--- config.mk ---
export PLATFORM = asap7
export DESIGN_NAME = mux_arbiter
export DESIGN_NICKNAME = d
export VERILOG_FILES = /design/src/rtl/mux_arbiter.sv
export SDC_FILE = /design/constraint.sdc
export NUM_CORES = 1
export LEC_CHECK = 0
export BUFFER_PORTS_ARGS = -buffer_cell BUFx4_ASAP7_75t_R
export CAP_MARGIN = 10
export CORE_UTILIZATION = 25
export CORNER = WC
export CTS_CLUSTER_DIAMETER = 25
export DETAILED_ROUTE_END_ITERATION = 10
export PLACE_DENSITY_LB_ADDON = 0.2
export SYNTH_ARGS = -nofsm -noshare
export SYNTH_HDL_FRONTEND = slang
export SYNTH_SLANG_ARGS = --single-unit
--- constraint.sdc ---
# times in ps, capacitances in fF
create_clock -name clk -period 600 [get_ports clk]
set_input_delay 30 -clock clk [delete_from_list [all_inputs] [get_ports clk]]
set_output_delay 30 -clock clk [all_outputs]
set_load 0.5 [all_outputs]
--- src/rtl/mux_arbiter.sv ---
// Round-robin arbiter granting one of 2**SELECT_WIDTH requesters a shared mux path.
// Define ARB_TIMEOUT_EN to force release after MAX_HOLD cycles of continuous ownership.
module mux_arbiter #(
    parameter int WIDTH        = 16,
    parameter int SELECT_WIDTH = 2,
    parameter int MAX_HOLD     = 16
) (
    input  logic                          clk,
    input  logic                          reset,
    input  logic [2**SELECT_WIDTH-1:0]    request,
    input  logic [WIDTH-1:0]              data_in [2**SELECT_WIDTH],
    output logic [2**SELECT_WIDTH-1:0]    grant,
    output logic [SELECT_WIDTH-1:0]       index,
    output logic                          busy,
    output logic [WIDTH-1:0]              data_out,
    output logic                          timeout
);

    localparam int N = 2**SELECT_WIDTH;

    localparam logic [0:0] IDLE = 1'b0;
    localparam logic [0:0] BUSY = 1'b1;

    if (MAX_HOLD < 2 || MAX_HOLD > 255) begin : g_bad_max_hold
        $error("mux_arbiter: MAX_HOLD must be in 2..255");
    end

    logic [0:0]              state_q;
    logic [SELECT_WIDTH-1:0] ptr_q;
    logic [SELECT_WIDTH-1:0] index_q;
    logic [N-1:0]            grant_q;
    logic [SELECT_WIDTH-1:0] winner;
    logic [SELECT_WIDTH-1:0] cand;
    logic                    force_rel;

    // First set request bit scanning upward from ptr; index arithmetic wraps mod N.
    always_comb begin
        winner = ptr_q;
        cand   = ptr_q;
        for (int i = N - 1; i >= 0; i--) begin
            cand = ptr_q + SELECT_WIDTH'(i);
            if (request[cand]) begin
                winner = cand;
            end
        end
    end

`ifdef ARB_TIMEOUT_EN
    logic [7:0] hold_cnt_q;
    logic       timeout_q;

    assign force_rel = (hold_cnt_q == 8'(MAX_HOLD - 1));

    always_ff @(posedge clk) begin
        if (reset) begin
            hold_cnt_q <= 8'd0;
            timeout_q  <= 1'b0;
        end else begin
            timeout_q <= (state_q == BUSY) && force_rel && request[index_q];
            if (state_q == BUSY) begin
                hold_cnt_q <= hold_cnt_q + 8'd1;
            end else begin
                hold_cnt_q <= 8'd0;
            end
        end
    end

    assign timeout = timeout_q;
`else
    assign force_rel = 1'b0;
    assign timeout   = 1'b0;
`endif

    always_ff @(posedge clk) begin
        if (reset) begin
            state_q <= IDLE;
            ptr_q   <= '0;
            index_q <= '0;
            grant_q <= '0;
        end else begin
            case (state_q)
                IDLE: begin
                    if (|request) begin
                        index_q <= winner;
                        grant_q <= N'(1) << winner;
                        state_q <= BUSY;
                    end
                end
                default: begin
                    // Release always passes through IDLE, so new requests wait one edge.
                    if (!request[index_q] || force_rel) begin
                        grant_q <= '0;
                        ptr_q   <= index_q + SELECT_WIDTH'(1);
                        state_q <= IDLE;
                    end
                end
            endcase
        end
    end

    assign grant    = grant_q;
    assign index    = index_q;
    assign busy     = (state_q == BUSY);
    assign data_out = busy ? data_in[index_q] : '0;

endmodule
# --- After elaboration in Yosys (flattened, before gate mapping) ---
# Index checks and enable logic that the tools add are counted.
totals:
  wordCells: 48
  in_bits: 70
  mem_count: 0
  mem_bits_rw: 0
  reg_bits: 9
  out_inout_bits: 24
  latch_bits: 0
  mem_bits_ro: 0
classes:
  multipliers: 0
  bitwise_logic: 3
  div: 0
  n_eq_ne: 1
  reduce_logical: 5
  n_lt_le_gt_ge: 6
  add_sub_neg: 4
  shift: 1
  n_mux: 24
ops:
  columns: ["op", "n"]
  rows:
  - ["$mux 16", 3]
  - ["$bmux 16 s2", 1]
  - ["$lt 2x3->1 const B", 5]
  - ["$mux 4", 3]
  - ["$bmux 1 s2", 5]
  - ["$mux 1", 8]
  - ["$mux 2", 4]
  - ["$reduce_and 2->1", 3]
  - ["$add 2x1->2 const B", 2]
  - ["$add 2x2->2 const B", 2]
  - ["$reduce_or 4->1", 1]
  - ["$shl 1x2->4 const A", 1]
  - ["$ge 3x3->1 const B", 1]
  - ["$not 2->3", 1]
  - ["$ne 2x2->1 const B", 1]
  - ["$not 1->1", 2]
  - ["$reduce_bool 2->1", 1]

# --- Longest topological paths before layout ---
depth:
  ltp_word: 10
  depth_mapped: 7
  mapped_depth_nobuf: 4

# --- Least setup slack after synthesis ---
# No wires, ideal clock.
synth_timing:
  kind: "reg2out"
  from: "register index_q[0], in the netlist index[0]"
  to: "output data_out[12]"
  setup_slack_ps: 255.2
  t_required_ps: 570.0
  path_stages_with_launch: 8
  path_buffers: 4
  arrival_time_ps: 314.8
  cell_sequence: "DFFHQNx1 BUFx6f INVx4 BUFx4f BUFx3 AO21x1 OA211x2 BUFx2"
synth_via:
  elab_chain_cells: 5
synth_rtl:
  columns: ["element", "line", "rtl"]
  rows:
  - ["from (decl)", "30", "logic [SELECT_WIDTH-1:0] index_q;"]
  - ["from (signal assigned)", "84", "index_q <= winner;"]
  - ["$not 2->3 (implied by the code)", "104", "assign data_out = busy ? data_in[index_q] : '0;"]
  - ["$bmux 16 s2", "104", null]
  - ["$mux 16 (implied by the code) (2 in series)", "104", null]
  - ["$mux 16", "104", null]
  - ["to (decl)", "15", "output logic [WIDTH-1:0] data_out,"]
# No other way between the ends. The select of a mux whose other input is x is not followed.

# --- Worst setup path in the final report ---
layout_timing:
  from: "register index_q[0], in the netlist index[0]"
  to: "output data_out[1]"
# Same word-level chain as after synthesis.

==> flow_summary.yaml <==
cells_and_area:
  antenna_cells: 0
  nets: 335
  syn2layout_area_growth_pct: 41.67
  final_util_pct: 36.36
  instances_no_fill: 330
  drive_gt1_share_pct: 68.56
  final_area_sq_um: 29.39
  fillers: 447
timing:
  fin_hold_ws_ps: 17.81
  rsz0062_at_grt: "false"
  finalMaxSlewViolations: 0
  setup_viol: 0
  fin_skew_ps: 5.144
  slew_headroom_pct: 36.48
  period_needed_ps: 514.9
  fin_crit_sh_pct: 85.82
  max_freq_ghz: 1.942
  setup_tns_ps: 0
  tightest_slew_ps: 203.3
  hold_viol_final: 0
global_routing:
  grt_pass1_vias: 1822
  grt_max_degree: 38
  grt_pass1_wl_microns: 858
  grt_usage_pct: 5.422
  overflow: 0
place:
  placed_cell_area_sq_um: 29.03
  hpwlAfterDp_microns: 449.6
  placedCellCount: 325
  gp_congestion: 0.5250
  numPortBuffers: 92
setup_path:
  r2r_cells: 4
  worstSetupPathType: "register to output pin"
  endpoint: "data_out[1]"
  r2r_start: "index[0]"
  start_kind: "register"
  arrival_ps: 485
  worstSetupEndpointType: "output pin"
  reg2reg_to: "ptr_q[0]"
  r2r_setup_slack_ps: 195
  critical_path.startpoint: "index[0]"
  crit_fanout: 20
  required_ps: 570
clocking:
  ctsHtreeMaxLevel: 1
  clock_sinks: 9
  postCtsResizedCells: 0
  insertion_delay_ps: 58
  cts_buffers: 3
  cts_max_path_buffers: 2
  cts_root_buf: "BUFx2"
  cts_tree: "done"
  clk_pin_slew_ps: 31
synth:
  synthFlopType: "DFFHQNx1"
  synth_top_area_share_pct: 15.60
  syn_area_per_cell_sq_um: 0.1022
  synthArstFlopShare_pct: 0
  synth_top_cell_by_area: "AO21x1"
  netlist_top_cells_count: "37 x AO21x1, 34 x AND2x2, 26 x BUFx2"
  seq_area_frac_synth_pct: 12.65
  synthTopCellsByArea: "AO21x1 16%, AND2x2 14%, OA211x2 13%"
  yosys.cell_count.top_type: "AO21x1"
  synth.net_count: 273
  synth_area_sq_um: 20.75
  ys_seq_elements: 9
  synth.distinct_cells: 28
  synth-warning-count: 1
  syn-instance-count: 203
floorplanning:
  rows: 33
  design.core.area_sq_um: 80.83
  dieArea_sq_um: 123.4
  die_w_microns: 11.11
  ios: 94
  initial_core_util_pct: 25.67
  fp.dieH_microns: 11.11
worst_hold_path:
  worstHoldPathType: "primary input to register"
route:
  drt_iter0_drc: 62
  drc_errors: 0
  vias_per_cell: 5.818
  detail_route.wl_per_cell_microns: 1.703
  vias: 1920
  first_pass_iters: 3
  wl_microns: 562
  antenna_left: 0
pwr:
  power_density_nw_per_um2: 2863
  power.leakage_nw: 389.9
  peakVddDrop_uv: 542.9
flow_run:
  cap_violations: 0
run_status:
  status: "finished clean"
==> where the power goes <==
part | switching, mW | internal, mW
Sequential | 0.00331 | 0.0166
Combinational | 0.0177 | 0.0359
Clock | 0.00502 | 0.00524
Total | 0.0260 | 0.0577
==> metrics by stage <==
stage	power, mW	setup slack [ps]
finish	0.08414	85.09
global route	0.08799	69.20
CTS	0.08496	84.30
detailed placement	0.07492	153.6
global placement	0.07494	155.3
floorplan	0.06090	255.2
==> cells by family after synthesis <==
kind of cell,after synthesis,synth area share [%]
DFF,9,12.65
buffers and inverters,51,18.41
xor gates and xnor gates,1,0.7730
other,1,0.2108
and+or+nand+nor,64,27.69
AOI/OAI and AO/OA,77,40.27
==> area by class of cell <==
type,count,area (sq um),area share (%)
clock buffer,4,0.2916,0.9921
inverter,13,0.6124,2.083
multi-input combinational,142,14.26,48.51
sequential,9,2.639,8.978
tap,66,1.925,6.548
tie,1,0.04374,0.1488
timing repair buffer,95,9.623,32.74
==> repair_timing <==
action,in CTS,in global routing
endpoints found under the hold margin,2,0
hold buffers,1,0
setup endpoints to repair,0,0
setup buffers,0,0
==> sequential cells by signal, indices dropped and copies added (netlist names) <==
| signal | cells |
|---|---|
| busy | 1 |
| ptr_q | 2 |
| grant | 4 |
| index | 2 |
==> worst min-delay path by stage <==
stage	start	end	cells after the start
2_1_floorplan	reset	ptr_q[0]	1
3_3_place_gp	reset	ptr_q[0]	2
3_5_place_dp	reset	ptr_q[0]	2
4_1_cts	reset	ptr_q[1]	3
5_1_grt	reset	ptr_q[0]	3
6_report	reset	ptr_q[1]	3
==> worst max-delay path, stage by stage (launching register included) <==
cell      delay (ps)
DFFHQNx2         146
BUFx3             71
AND2x2            42
AO21x1            33
OR2x2             34
OA211x2           52
BUFx4             42
==> routing by layer <==
metal	global-route usage, %	up-vias	wire (microns)
M1	-	802	-
M2	11.62	946	222
M3	9.344	120	233
M4	2.727	50	60
M5	3.106	2	45
M6	0	0	0
M7	0	-	0
==> cell usage in the layout, fill, tap and decap left out, drive strengths merged <==
| cell | synthesis | layout |
|---|---|---|
| BUF | 38 | 99 |
| AO21 | 37 | 37 |
| AND2 | 35 | 35 |
| OA211 | 24 | 24 |
| OR2 | 16 | 16 |
| INV | 13 | 13 |
| DFFHQN | 9 | 9 |
| NAND2 | 4 | 4 |
| AO32 | 4 | 4 |
| OR3 | 3 | 3 |
| AND3 | 3 | 3 |
| AOI211 | 3 | 3 |
| OA21 | 2 | 2 |
| AOI21 | 2 | 2 |
| OAI21 | 2 | 2 |
| NOR3 | 1 | 1 |
| OR4 | 1 | 1 |
| AO31 | 1 | 1 |
| NOR2 | 1 | 1 |
| AOI221 | 1 | 1 |
| OA31 | 1 | 1 |
| XNOR2 | 1 | 1 |
| TIELO | 1 | 1 |
Power figures use the tool's default switching activity.
